### config.mk
export PLATFORM = ihp-sg13g2
export DESIGN_NAME = spram_rr_arbiter
export DESIGN_NICKNAME = d
export VERILOG_FILES = /design/src/rtl/spram_rr_arbiter.sv
export SDC_FILE = /design/constraint.sdc
export NUM_CORES = 1
export LEC_CHECK = 0
export ABC_AREA = 1
export BUFFER_PORTS_ARGS = -buffer_cell sg13g2_buf_2
export CORE_AREA = 18 18 117 194
export DETAILED_ROUTE_END_ITERATION = 10
export DIE_AREA = 0 0 135 212
export GPL_ROUTABILITY_DRIVEN = 0
export PLACE_DENSITY = 0.85
export SLEW_MARGIN = 20
export SYNTH_ARGS = -nofsm -noshare
export SYNTH_HDL_FRONTEND = slang
export SYNTH_SLANG_ARGS = --single-unit
### constraint.sdc
create_clock -name clk -period 1.5 [get_ports clk]
set_input_delay 0 -clock clk [delete_from_list [all_inputs] [get_ports clk]]
set_output_delay 0 -clock clk [all_outputs]
set_load 0.02 [all_outputs]
### src/rtl/spram_rr_arbiter.sv
// Round-robin arbiter sharing one byte-write SPRAM port between NUM_REQ requesters.
// Stalls same-word accesses for one cycle after a write and routes read data back.
module spram_rr_arbiter #(
  parameter int unsigned NUM_REQ    = 4,
  parameter int unsigned ADDR_DEPTH = 32,
  parameter int unsigned ADDR_WIDTH = 32,
  parameter int unsigned DATA_WIDTH = 32
) (
  input  logic                            clk,
  input  logic                            rst,
  input  logic [NUM_REQ-1:0]              req_valid,
  output logic [NUM_REQ-1:0]              req_ready,
  input  logic [NUM_REQ-1:0]              req_write,
  input  logic [NUM_REQ*ADDR_WIDTH-1:0]   req_address,
  input  logic [NUM_REQ*DATA_WIDTH-1:0]   req_write_data,
  input  logic [NUM_REQ*DATA_WIDTH/8-1:0] req_write_strb,
  output logic [NUM_REQ-1:0]              rsp_valid,
  output logic [DATA_WIDTH-1:0]           rsp_read_data,
  output logic                            mem_if_write,
  output logic [ADDR_WIDTH-1:0]           mem_if_address,
  output logic [DATA_WIDTH-1:0]           mem_if_write_data,
  output logic [DATA_WIDTH/8-1:0]         mem_if_write_strb,
  input  logic [DATA_WIDTH-1:0]           mem_if_read_data
);

  localparam int unsigned STRB_W   = DATA_WIDTH / 8;
  localparam int unsigned ADDR_LSB = $clog2(STRB_W);
  localparam int unsigned IDX_W    = (ADDR_DEPTH > 1) ? $clog2(ADDR_DEPTH) : 1;
  localparam int unsigned PTR_W    = (NUM_REQ > 1) ? $clog2(NUM_REQ) : 1;

  logic [PTR_W-1:0]   last_grant;
  logic               wr_q;
  logic [IDX_W-1:0]   wr_idx_q;
  logic [NUM_REQ-1:0] rsp_owner_q;

  logic [IDX_W-1:0]   word_idx [NUM_REQ];
  logic [NUM_REQ-1:0] eligible;
  logic [NUM_REQ-1:0] grant;
  logic [PTR_W-1:0]   grant_idx;
  logic               grant_any;
  logic [IDX_W-1:0]   grant_word_idx;

  // Mask every requester touching the word written last cycle
  always_comb begin
    for (int i = 0; i < NUM_REQ; i++) begin
      word_idx[i] = req_address[i*ADDR_WIDTH + ADDR_LSB +: IDX_W];
      eligible[i] = req_valid[i] && !(wr_q && (word_idx[i] == wr_idx_q));
    end
  end

  // Search from last_grant+1, wrapping; first eligible requester wins
  always_comb begin
    int unsigned      cand;
    logic [PTR_W-1:0] cand_p;
    grant     = '0;
    grant_idx = '0;
    grant_any = 1'b0;
    cand      = 0;
    cand_p    = '0;
    for (int unsigned k = 1; k <= NUM_REQ; k++) begin
      cand = 32'(last_grant) + k;
      if (cand >= NUM_REQ) cand = cand - NUM_REQ;
      cand_p = PTR_W'(cand);
      if (!grant_any && !rst && eligible[cand_p]) begin
        grant_any     = 1'b1;
        grant_idx     = cand_p;
        grant[cand_p] = 1'b1;
      end
    end
  end

  always_comb begin
    mem_if_write      = 1'b0;
    mem_if_address    = '0;
    mem_if_write_data = '0;
    mem_if_write_strb = '0;
    grant_word_idx    = '0;
    for (int i = 0; i < NUM_REQ; i++) begin
      if (grant[i]) begin
        mem_if_write      = req_write[i];
        mem_if_address    = req_address[i*ADDR_WIDTH +: ADDR_WIDTH];
        mem_if_write_data = req_write_data[i*DATA_WIDTH +: DATA_WIDTH];
        mem_if_write_strb = req_write_strb[i*STRB_W +: STRB_W];
        grant_word_idx    = word_idx[i];
      end
    end
  end

  always_ff @(posedge clk) begin
    if (rst) begin
      last_grant  <= PTR_W'(NUM_REQ - 1);
      wr_q        <= 1'b0;
      wr_idx_q    <= '0;
      rsp_owner_q <= '0;
    end else begin
      if (grant_any) begin
        last_grant <= grant_idx;
        wr_idx_q   <= grant_word_idx;
      end
      wr_q        <= mem_if_write;
      rsp_owner_q <= grant & ~req_write;
    end
  end

  assign req_ready     = grant;
  // A read issued just before reset must not surface while reset is held
  assign rsp_valid     = rst ? '0 : rsp_owner_q;
  assign rsp_read_data = mem_if_read_data;

endmodule

### ihp-sg13g2_excerpts/config.mk
# From ihp-sg13g2/config.mk (excerpt)
# The design's config.mk overrides what is set with ?=.
export DONT_USE_CELLS += \
sg13g2_lgcp_1 \
sg13g2_sighold \
sg13g2_slgcp_1 \
sg13g2_dfrbp_2
export IO_PLACER_V ?= Metal2
export IO_PLACER_H ?= Metal3
export CORE_MARGIN ?= 17.5
export PLACE_DENSITY ?= 0.65
export MIN_ROUTING_LAYER    ?= Metal2
export MAX_ROUTING_LAYER    ?= Metal5
### ihp-sg13g2_excerpts/tech.lef
# From ihp-sg13g2/lef/sg13g2_tech.lef (excerpt)
LAYER Metal2
  TYPE ROUTING ;
  DIRECTION VERTICAL ;
  PITCH 0.48 ;
  WIDTH 0.20 ;
END Metal2
LAYER Metal3
  TYPE ROUTING ;
  DIRECTION HORIZONTAL ;
  PITCH 0.42 ;
  WIDTH 0.20 ;
END Metal3
LAYER Metal4
  TYPE ROUTING ;
  DIRECTION VERTICAL ;
  PITCH 0.48 ;
  WIDTH 0.20 ;
END Metal4
LAYER Metal5
  TYPE ROUTING ;
  DIRECTION HORIZONTAL ;
  PITCH 0.42 ;
  WIDTH 0.20 ;
END Metal5
# From ihp-sg13g2/lef/sg13g2_stdcell.lef (excerpt)
SITE CoreSite
  CLASS CORE ;
  SIZE 0.48 BY 3.78 ;
END CoreSite
### ihp-sg13g2_excerpts/setRC.tcl
# From ihp-sg13g2/setRC.tcl (excerpt)
# Resistance in kohm and capacitance in pF, per um of wire. Final timing uses extracted values instead.
set_layer_rc -layer Metal2 -resistance 2.53519E-03 -capacitance 1.69121E-04
set_layer_rc -layer Metal3 -resistance 1.54329E-03 -capacitance 1.82832E-04
set_layer_rc -layer Metal4 -resistance 6.31424E-04 -capacitance 1.66454E-04
set_layer_rc -layer Metal5 -resistance 6.84051E-04 -capacitance 8.57431E-05
set_wire_rc -signal -resistance 2.07259E-03 -capacitance 1.73072E-04
set_wire_rc -clock -resistance 2.48603E-03 -capacitance 1.44812E-04
### ihp-sg13g2_excerpts/cells.lib
/* Parts of the Liberty data used for synthesis and timing (excerpt, values as in the source).
   Cells: for some kinds of gate, the type with the most total area after synthesis of the first
   run. It also covers part of the worst setup path after synthesis of the first run. Delay tables
   are given for some arcs of that path, cut to the rows and columns near its slews and loads. Where
   several tables fit an arc's edges, the slowest sets its delay; tables that set no delay on this
   path are left out. Everything else is left out. */
/* ihp-sg13g2/lib/sg13g2_stdcell_typ_1p20V_25C.lib */
library (sg13g2_stdcell_typ_1p20V_25C) {
  delay_model : table_lookup;
  capacitive_load_unit (1,pf);
  leakage_power_unit : "1pW";
  time_unit : "1ns";
  voltage_unit : "1V";
  nom_temperature : 25;
  nom_voltage : 1.2;
  operating_conditions (sg13g2_stdcell_typ_1p20V_25C) {
    process : 1;
    temperature : 25;
    voltage : 1.2;
  }
  lu_table_template (TIMING_DELAY_7x7ds1) {
    variable_1 : input_net_transition;
    variable_2 : total_output_net_capacitance;
  }
  cell (sg13g2_a21oi_2) {
    area : 14.5152;
    pin (Y) {
      direction : "output";
      function : "!((A1*A2)+B1)";
      timing () {
        related_pin : "B1";
        timing_sense : negative_unate;
        timing_type : combinational;
        when : "(A1 * !A2)";
        cell_rise (TIMING_DELAY_7x7ds1) {
          index_1 ("0.0186, 0.0966");
          index_2 ("0.001, 0.0468, 0.078");
          values ( \
            "0.0401992, 0.177198, 0.267732", \
            "0.0660543, 0.212434, 0.303201" \
          );
        }
      }
    }
    pin (A1) {
      direction : "input";
      capacitance : 0.00581304;
    }
    pin (A2) {
      direction : "input";
      capacitance : 0.00608028;
    }
    pin (B1) {
      direction : "input";
      capacitance : 0.00564011;
    }
  }
  cell (sg13g2_a22oi_1) {
    area : 10.8486;
    cell_leakage_power : 138.865;
    pin (Y) {
      direction : "output";
      function : "!((A1*A2)+(B1*B2))";
    }
    pin (A1) {
      direction : "input";
      capacitance : 0.00310361;
    }
    pin (A2) {
      direction : "input";
      capacitance : 0.00309569;
    }
    pin (B1) {
      direction : "input";
      capacitance : 0.00303787;
    }
    pin (B2) {
      direction : "input";
      capacitance : 0.00301539;
    }
  }
  cell (sg13g2_buf_16) {
    area : 45.36;
    cell_leakage_power : 1385.39;
    pin (X) {
      direction : "output";
      function : "A";
    }
    pin (A) {
      direction : "input";
      capacitance : 0.0170499;
    }
  }
  cell (sg13g2_buf_8) {
    area : 23.5872;
    pin (X) {
      direction : "output";
      function : "A";
      timing () {
        related_pin : "A";
        timing_sense : positive_unate;
        timing_type : combinational;
        cell_rise (TIMING_DELAY_7x7ds1) {
          index_1 ("0.0186, 0.0966");
          index_2 ("0.001, 0.1872");
          values ( \
            "0.0558704, 0.128711", \
            "0.0936785, 0.167695" \
          );
        }
      }
    }
    pin (A) {
      direction : "input";
      capacitance : 0.00856578;
    }
  }
  cell (sg13g2_dfrbpq_1) {
    area : 48.9888;
    cell_leakage_power : 510.516;
    pin (Q) {
      direction : "output";
      function : "IQ";
      timing () {
        related_pin : "CLK";
        timing_sense : non_unate;
        timing_type : rising_edge;
        cell_fall (TIMING_DELAY_7x7ds1) {
          index_1 ("0.0186, 0.0966");
          index_2 ("0.001, 0.0234");
          values ( \
            "0.154285, 0.209118", \
            "0.191894, 0.246853" \
          );
        }
      }
    }
    pin (CLK) {
      direction : "input";
      capacitance : 0.00276968;
    }
    pin (D) {
      direction : "input";
      capacitance : 0.00141962;
    }
    pin (RESET_B) {
      direction : "input";
      capacitance : 0.00508666;
    }
    ff (IQ,IQN) {
      clear : "RESET_B'";
      clocked_on : "CLK";
      next_state : "D";
    }
  }
  cell (sg13g2_nand2_1) {
    area : 7.2576;
    cell_leakage_power : 81.2456;
    pin (Y) {
      direction : "output";
      function : "!(A*B)";
    }
    pin (A) {
      direction : "input";
      capacitance : 0.00288593;
    }
    pin (B) {
      direction : "input";
      capacitance : 0.00297812;
    }
  }
  cell (sg13g2_nand3_1) {
    area : 9.072;
    pin (Y) {
      direction : "output";
      function : "!(A*B*C)";
      timing () {
        related_pin : "A";
        timing_sense : negative_unate;
        timing_type : combinational;
        cell_rise (TIMING_DELAY_7x7ds1) {
          index_1 ("0.0186, 0.0966, 0.174");
          index_2 ("0.001, 0.0234");
          values ( \
            "0.0256186, 0.0893872", \
            "0.0492942, 0.132368", \
            "0.0610425, 0.166523" \
          );
        }
      }
      timing () {
        related_pin : "B";
        timing_sense : negative_unate;
        timing_type : combinational;
        cell_rise (TIMING_DELAY_7x7ds1) {
          index_1 ("0.0186, 0.0966, 0.174");
          index_2 ("0.001, 0.0234");
          values ( \
            "0.0295372, 0.0930953", \
            "0.057047, 0.136423", \
            "0.0721303, 0.171405" \
          );
        }
      }
    }
    pin (A) {
      direction : "input";
      capacitance : 0.00287977;
    }
    pin (B) {
      direction : "input";
      capacitance : 0.00300949;
    }
    pin (C) {
      direction : "input";
      capacitance : 0.00297917;
    }
  }
  cell (sg13g2_nor2_1) {
    area : 7.2576;
    cell_leakage_power : 82.9235;
    pin (Y) {
      direction : "output";
      function : "!(A+B)";
      timing () {
        related_pin : "A";
        timing_sense : negative_unate;
        timing_type : combinational;
        cell_rise (TIMING_DELAY_7x7ds1) {
          index_1 ("0.0186, 0.0966");
          index_2 ("0.001, 0.0234, 0.039");
          values ( \
            "0.0419479, 0.172917, 0.262696", \
            "0.0656106, 0.20404, 0.294121" \
          );
        }
      }
    }
    pin (A) {
      direction : "input";
      capacitance : 0.00304068;
    }
    pin (B) {
      direction : "input";
      capacitance : 0.00291906;
    }
  }
  cell (sg13g2_xor2_1) {
    area : 14.5152;
    pin (X) {
      direction : "output";
      function : "(A^B)";
      timing () {
        related_pin : "A";
        timing_sense : positive_unate;
        timing_type : combinational;
        when : "!B";
        cell_fall (TIMING_DELAY_7x7ds1) {
          index_1 ("0.0186, 0.0966");
          index_2 ("0.001, 0.0234");
          values ( \
            "0.0876569, 0.14919", \
            "0.116582, 0.179129" \
          );
        }
      }
    }
    pin (A) {
      direction : "input";
      capacitance : 0.00574527;
    }
    pin (B) {
      direction : "input";
      capacitance : 0.00513561;
    }
  }
}
Cells and area after synthesis of the first run, for the excerpt's cell types
Instances and area: nand2_1 (number 178, area 1291.9 µm²); a22oi_1 (number 77, area 835.3 µm²); nand3_1 (number 71, area 644.1 µm²); dfrbpq_1 (number 12, area 587.9 µm²); buf_16 (number 12, area 544.3 µm²); buf_8 (number 12, area 283.0 µm²); nor2_1 (number 25, area 181.4 µm²); xor2_1 (number 6, area 87.1 µm²); a21oi_2 (number 1, area 14.5 µm²); types not in the excerpt (20) (number 137, area 1239.2 µm²); all cells (number 531, area 5708.8 µm²).

Slew, load and delay along the worst setup path after synthesis of the first run
No wires, ideal clock.

Kind: reg2reg. Clock arrival at the launching flip-flop: 0.0000 ns.

Arcs: dfrbpq_1 (arc CLK to Q, edges rise to fall, input slew 0.0000 ns, load capacitance 0.0226 pF, arc delay 0.1982 ns, output arrival 0.1982 ns); xor2_1 (arc A to X, edges fall to fall, input slew 0.0764 ns, load capacitance 0.0031 pF, arc delay 0.1148 ns, output arrival 0.3130 ns); nor2_1 (arc A to Y, edges fall to rise, input slew 0.0479 ns, load capacitance 0.0031 pF, arc delay 0.0635 ns, output arrival 0.3765 ns); nand3_1 (arc B to Y, edges rise to fall, input slew 0.0499 ns, load capacitance 0.0057 pF, arc delay 0.0928 ns, output arrival 0.4693 ns); nand3_1 (arc A to Y, edges fall to rise, input slew 0.0740 ns, load capacitance 0.0062 pF, arc delay 0.0605 ns, output arrival 0.5298 ns); nand3_1 (arc B to Y, edges rise to fall, input slew 0.0493 ns, load capacitance 0.0083 pF, arc delay 0.1090 ns, output arrival 0.6388 ns); nand2_2 (arc A to Y, edges fall to rise, input slew 0.0959 ns, load capacitance 0.0128 pF, arc delay 0.0620 ns, output arrival 0.7007 ns); nor2b_2 (arc A to Y, edges rise to fall, input slew 0.0500 ns, load capacitance 0.0199 pF, arc delay 0.0554 ns, output arrival 0.7561 ns); a21oi_2 (arc B1 to Y, edges fall to rise, input slew 0.0491 ns, load capacitance 0.0174 pF, arc delay 0.1006 ns, output arrival 0.8567 ns); nand4_1 (arc A to Y, edges rise to fall, input slew 0.1006 ns, load capacitance 0.0029 pF, arc delay 0.1001 ns, output arrival 0.9569 ns); nand3_1 (arc B to Y, edges fall to rise, input slew 0.0822 ns, load capacitance 0.0039 pF, arc delay 0.0618 ns, output arrival 1.0186 ns); buf_4 (arc A to X, edges rise to rise, input slew 0.0451 ns, load capacitance 0.0283 pF, arc delay 0.1074 ns, output arrival 1.1261 ns); buf_8 (arc A to X, edges rise to rise, input slew 0.0459 ns, load capacitance 0.0296 pF, arc delay 0.0804 ns, output arrival 1.2064 ns); buf_4 (arc A to X, edges rise to rise, input slew 0.0294 ns, load capacitance 0.0457 pF, arc delay 0.1132 ns, output arrival 1.3196 ns); nor2b_1 (arc B_N to Y, edges rise to rise, input slew 0.0618 ns, load capacitance 0.0014 pF, arc delay 0.0929 ns, output arrival 1.4125 ns).

Arrival: 1.4125 ns. Data required time: 1.3806 ns. Slack: -0.0319 ns.

==> results of run 1 <==
## routing by layer
metal / track usage, % / share of wire (%) / routed length (um)
Metal5: 0 / 0.051 / 16
Metal4: 2.21 / 12 / 3740
Metal3: 19.9 / 42 / 13000
Metal2: 33.2 / 46 / 14500
## cell usage after synthesis, types with 6 or more instances
master	count
inv_1	12
nand2_2	13
a22oi_1	77
buf_16	12
nor2_2	7
xor2_1	6
nor3_1	8
nor2_1	25
nand2_1	178
nor2b_1	15
nand3_1	71
buf_1	34
buf_8	12
dfrbpq_1	12
inv_2	6
nand4_1	6
o21ai_1	7
## critical path, stage by stage (launching register included)
cell and delay (ns):
dfrbpq_2 0.21, inv_2 0.05, nand2_1 0.05, nand2_2 0.06
nor2_2 0.06, nand3_1 0.13, buf_1 0.10, nand2_1 0.04
nor2_1 0.05, nor2b_2 0.07, inv_1 0.05, nor2_1 0.08
nor3_2 0.05, nor2b_2 0.11, nand2_2 0.04, nand2_2 0.08
buf_8 0.10, buf_16 0.08, buf_16 0.07, buf_16 0.08
a22oi_1 0.12, nand3_1 0.12, buf_2 0.13
## through the flow
step | instances | instance area [sq um] | setup WS (ns)
after floorplan | 542 | 5810 | -0.00804
after global placement | 971 | 9250 | -0.325
after detailed placement | 972 | 9260 | -0.466
after CTS | 1025 | 10700 | -0.454
after global routing | 1018 | 11400 | -0.716
final | 1018 | 11400 | -0.568
## logic make-up after synthesis
kind of cell    synth area share [%]
simple gates                    47.6
xor+xnor                        1.53
other cells                    0.127
flops                           10.3
compound gates                  17.0
buf+inv                         23.4
## registers in the layout (all words and copies together) (netlist names)
signal and cells:
wr_idx_q 5, rsp_owner_q 4, last_grant 2, wr_q 1
## final cells by class
type	instances	area share [%]
Tie cell	12	0.762
Sequential cell	12	5.22
Clock buffer	4	0.682
Multi-Input combinational cell	429	36.1
Inverter	22	1.35
Timing Repair Buffer	539	55.9
## worst min-delay path by stage
stage	slack (ns)	endpoint	start
finish	0.00002	rsp_read_data[22]	mem_if_read_data[22]
global route	0.0002	rsp_read_data[21]	mem_if_read_data[21]
CTS	0.00008	rsp_read_data[21]	mem_if_read_data[21]
detailed placement	0.00008	rsp_read_data[21]	mem_if_read_data[21]
global placement	0.00008	rsp_read_data[21]	mem_if_read_data[21]
floorplan	0.05	rsp_owner_q[0]	req_write[0]
## what timing repair did
item / in CTS / in global routing
endpoints found under the hold margin: 4 / 0
hold buffers: 4 / 0
resized for setup: 110 / 100
pin swaps: 41 / 45
setup endpoints to repair: 84 / 85
setup buffers: 54 / 17
==> results.json, run 1 <==
{
  "finalCritPeriodShare_pct": 138,
  "crit_start": "wr_idx_q[0]",
  "numCtsBuffers": 3,
  "dr.pass1.iters": 5,
  "track_usage_pct": 13.4,
  "nNetsFinal": 1333,
  "reg2reg_from": "wr_idx_q[0]",
  "wire_per_inst_um": 30.7,
  "synth-warning-count": 1,
  "hold_class": "in2out",
  "cts-htree-levels": 1,
  "clk_pin_slew_ns": 0.03,
  "die_x_um": 135,
  "endpoint_kind": "output port",
  "slew_violations": 0,
  "critPathArrivalTime_ns": 2.07,
  "post-route-drc-count": 0,
  "yosysSeqAreaShare_pct": 10.3,
  "portBuffers": 358,
  "setup_viol": 85,
  "clockBufferDepth": 2,
  "multi_input_area_sq_um": 4130,
  "synth_area_sq_um": 5710,
  "reg2reg_slack_ns": -0.47,
  "final_common_cell": "buf_2",
  "postRouteAntennaNets": 0,
  "cp.required_ns": 1.50,
  "fmax_mhz": 484,
  "min_path_cells": 0,
  "n_tap_cell": 0,
  "cp_max_fo": 8,
  "drv_fanout": 0,
  "grt-ovfl-total": 0,
  "grt_start_max_net_pins": 9,
  "via_per_inst": 5.88,
  "netlist_top_cells_area": "nand2_1 23%, a22oi_1 15%, nand3_1 11%, dfrbpq_1 10%, buf_16 9.5%",
  "rsz0062_at_grt": "true",
  "dr.first_iter.drc_count": 545,
  "grt_pass1_wl_um": 41800,
  "routed_wl_um": 31300,
  "synth_top_area_share_pct": 22.6,
  "fp.dieArea_sq_um": 28600,
  "layout-drive-gt1-share_pct": 55.6,
  "rr_endpoint": "wr_idx_q[0]",
  "setup.worst_path.end": "mem_if_address[17]",
  "antenna_found_initial": 0,
  "critical_path_class": "reg2out",
  "cp-start-kind": "flip-flop",
  "skew_ns": 0.000924,
  "worstMarginPinSlew_ns": 0.223,
  "finalSetupTns_ns": -38.70,
  "r2r_cells": 23,
  "seq_area_sq_um": 597,
  "io_pins": 423,
  "relSlewSlack_pct": 91.1,
  "clockRootBuffer": "buf_8",
  "cap_violations": 0,
  "fin_crit_ns": 2.07,
  "cts_tree": "done",
  "insertedDiodeCount": 0,
  "syn2layout_area_growth_pct": 100,
  "yosys_most_used_dff": "dfrbpq_1",
  "ys_ff_latch": 12,
  "yosys.area.top_type": "nand2_1",
  "dp_hpwl_um": 24000,
  "final_core_util_pct": 66.8,
  "fillCellCount": 848,
  "layout_common_cells": "368 x buf_2, 109 x nand2_1, 101 x buf_1",
  "hold_viol": 0,
  "synth.distinct_cells": 29,
  "coreArea_sq_um": 17100,
  "initial_core_util_pct": 33.4,
  "synth_cells": 531,
  "rows": 46,
  "num_vias": 5989,
  "grt_pass1_vias": 5518,
  "clock_latency_ns": 0.13,
  "layout_setup_ws_ns": -0.568,
  "synth.avg_cell_area_sq_um": 10.8,
  "outcome": "finished, violations left",
  "cts_sinks": 12,
  "holdWs_ns": 0.0000150,
  "dieHeight_um": 212,
  "violations": "negative setup slack"
}
Power of run 1 is not shown: default switching activity piles up to over one toggle a cycle in this logic, so the estimate is an artifact.
==> inputs of run 2 (changes only) <==
--- a/config.mk
+++ b/config.mk
@@ -7,11 +7,12 @@
 export LEC_CHECK = 0
 export ABC_AREA = 1
 export BUFFER_PORTS_ARGS = -buffer_cell sg13g2_buf_2
-export CORE_AREA = 18 18 117 194
+export CAP_MARGIN = 15
+export CORE_AREA = 18 18 134 222
 export DETAILED_ROUTE_END_ITERATION = 10
-export DIE_AREA = 0 0 135 212
+export DIE_AREA = 0 0 152 240
 export GPL_ROUTABILITY_DRIVEN = 0
-export PLACE_DENSITY = 0.85
+export PLACE_DENSITY = 0.66
 export SLEW_MARGIN = 20
 export SYNTH_ARGS = -nofsm -noshare
 export SYNTH_HDL_FRONTEND = slang
==> results.json, run 2 (synthesis results as in run 1) <==
{
  "outcome": "finished, violations left",
  "violations": "negative setup slack",
  "drv_fanout": 0,
  "hold_end": "rsp_read_data[21]",
  "cap_violations": 0,
  "hold_class": "in2out",
  "reg2reg_from": "wr_idx_q[1]",
  "r2r_cells": 21,
  "portBuffers": 358,
  "post-route-drc-count": 0,
  "metal4_wirelength_um": 1220,
  "dr.first_iter.drc_count": 418,
  "worstMarginPinSlew_ns": 0.247,
  "cts_sinks": 12,
  "post_dp_cell_area_sq_um": 9270,
  "numCtsBuffers": 3,
  "initial_core_util_pct": 24.6,
  "syn2layout_area_growth_pct": 85.2,
  "skew_ns": 0.00200,
  "setup_viol": 84,
  "fmax_mhz": 507,
  "drt-metal2-wl_um": 14800,
  "metal3_length_um": 12200,
  "fp.dieArea_sq_um": 36500,
  "dp_hpwl_um": 23800,
  "die_x_um": 152,
  "clk_pin_slew_ns": 0.03,
  "max_flop_register": "wr_idx_q",
  "grt_start_max_net_pins": 9,
  "via_per_inst": 5.30,
  "critical_path_class": "reg2reg",
  "grt_pass1_wl_um": 39900,
  "coreArea_sq_um": 23200,
  "layout_setup_ws_ns": -0.471,
  "clock_latency_ns": 0.13,
  "cts_tree": "done",
  "hold_viol": 0,
  "endpoint_kind": "flip-flop",
  "final_common_cell": "buf_2",
  "finalSetupTns_ns": -31.43,
  "cp.required_ns": 1.51,
  "rsz0062_at_grt": "true",
  "reg2reg_slack_ns": -0.47,
  "finalCritPeriodShare_pct": 131,
  "dieHeight_um": 240,
  "min_from": "mem_if_read_data[21]",
  "dr.pass1.iters": 4,
  "nNetsFinal": 1324,
  "cts-htree-levels": 1,
  "num_vias": 5345,
  "antenna_found_initial": 0,
  "grt_pass1_vias": 5406,
  "critPathArrivalTime_ns": 1.98,
  "routed_wl_um": 28200,
  "rows": 53,
  "stdcell_area_sq_um": 10600,
  "track_usage_pct": 9.82,
  "clockRootBuffer": "buf_8",
  "io_pins": 423,
  "min_path_cells": 0,
  "slew_violations": 0,
  "largest_reg_flops": 5,
  "cp-start-kind": "flip-flop",
  "relSlewSlack_pct": 90.1,
  "layout-drive-gt1-share_pct": 52.6,
  "insertedDiodeCount": 0,
  "postRouteAntennaNets": 0,
  "top_regs": "wr_idx_q: 5 flops, rsp_owner_q: 4 flops, last_grant: 2 flops",
  "fin_crit_ns": 1.97,
  "cp_max_fo": 5,
  "grt-ovfl-total": 0,
  "rr_endpoint": "rsp_owner_q[0]",
  "wire_per_inst_um": 27.9,
  "layout_common_cells": "374 x buf_2, 140 x nand2_1, 98 x buf_1",
  "clockBufferDepth": 2,
  "n_tap_cell": 0
}
[run 2: cell count changes in the layout (fill, tap and decap cells not counted), sizes merged]
cell  before  now
buf      539  530
[run 2: per-stage QoR]
| step | worst slack, ns | hold slack [ns] | cells | utilization [%] |
|---|---|---|---|---|
| finish | -0.471 | 0.0000150 | 1009 | 45.6 |
| floorplan | -0.00804 | 0.0527 | 542 | - |
| detailed placement | -0.316 | 0.0000799 | 961 | 40.0 |
| global route | -0.628 | 0.000140 | 1009 | 45.6 |
| CTS | -0.402 | 0.0000799 | 1022 | 45.0 |
| global placement | -0.260 | 0.0000799 | 961 | 40.0 |
[run 2: what timing repair did]
action                                  CTS  global route
setup buffers                            53            15
gates resized for setup                  85            38
pin swaps                                39            32
endpoints found under the hold margin     4             0
hold buffers                              4             0
endpoints found under the setup margin   80            85
[run 2: worst max-delay path, cell delays in order, from the launching register on]
cell and delay [ns]:
dfrbpq_2 0.22, inv_4 0.05, nand2_2 0.03, nand2_1 0.05
nor2b_1 0.07, nand3_1 0.12, nand3_1 0.08, nand3_1 0.10
nor2b_2 0.13, a21oi_2 0.10, nand2_2 0.07, nor2b_2 0.12
nand2_2 0.09, buf_1 0.09, buf_2 0.08, buf_1 0.07
buf_1 0.07, buf_1 0.06, buf_1 0.06, buf_1 0.06
buf_2 0.08, a21oi_2 0.05
[run 2: final cells by class]
type,count,area [sq um]
Fill cell,1515,12600
Tie cell,12,87.1
Timing Repair Buffer,530,5640
Multi-Input combinational cell,429,4020
Clock buffer,4,78.0
Sequential cell,12,597
Inverter,22,154
[run 2: worst max path at each step]
stage | from | endpoint | slack [ns] | cells past startpoint
global route | wr_idx_q[0] | mem_if_address[23] | -0.63 | 18
CTS | wr_idx_q[0] | mem_if_address[7] | -0.40 | 17
detailed placement | wr_idx_q[0] | mem_if_address[7] | -0.32 | 16
floorplan | wr_idx_q[4] | rsp_owner_q[2] | -0.008 | 14
finish | wr_idx_q[1] | rsp_owner_q[0] | -0.47 | 21
global placement | wr_idx_q[2] | wr_idx_q[1] | -0.26 | 16
[run 2: metal layers]
metal | up-vias | track usage [%] | share of wire, %
Metal3 | 196 | 14.9 | 43
Metal4 | 0 | 0.200 | 4.3
Metal5 | - | 0 | 0
Metal2 | 2407 | 25.5 | 53
Metal1 | 2742 | - | -
Power of run 2 is left out for the same reason.
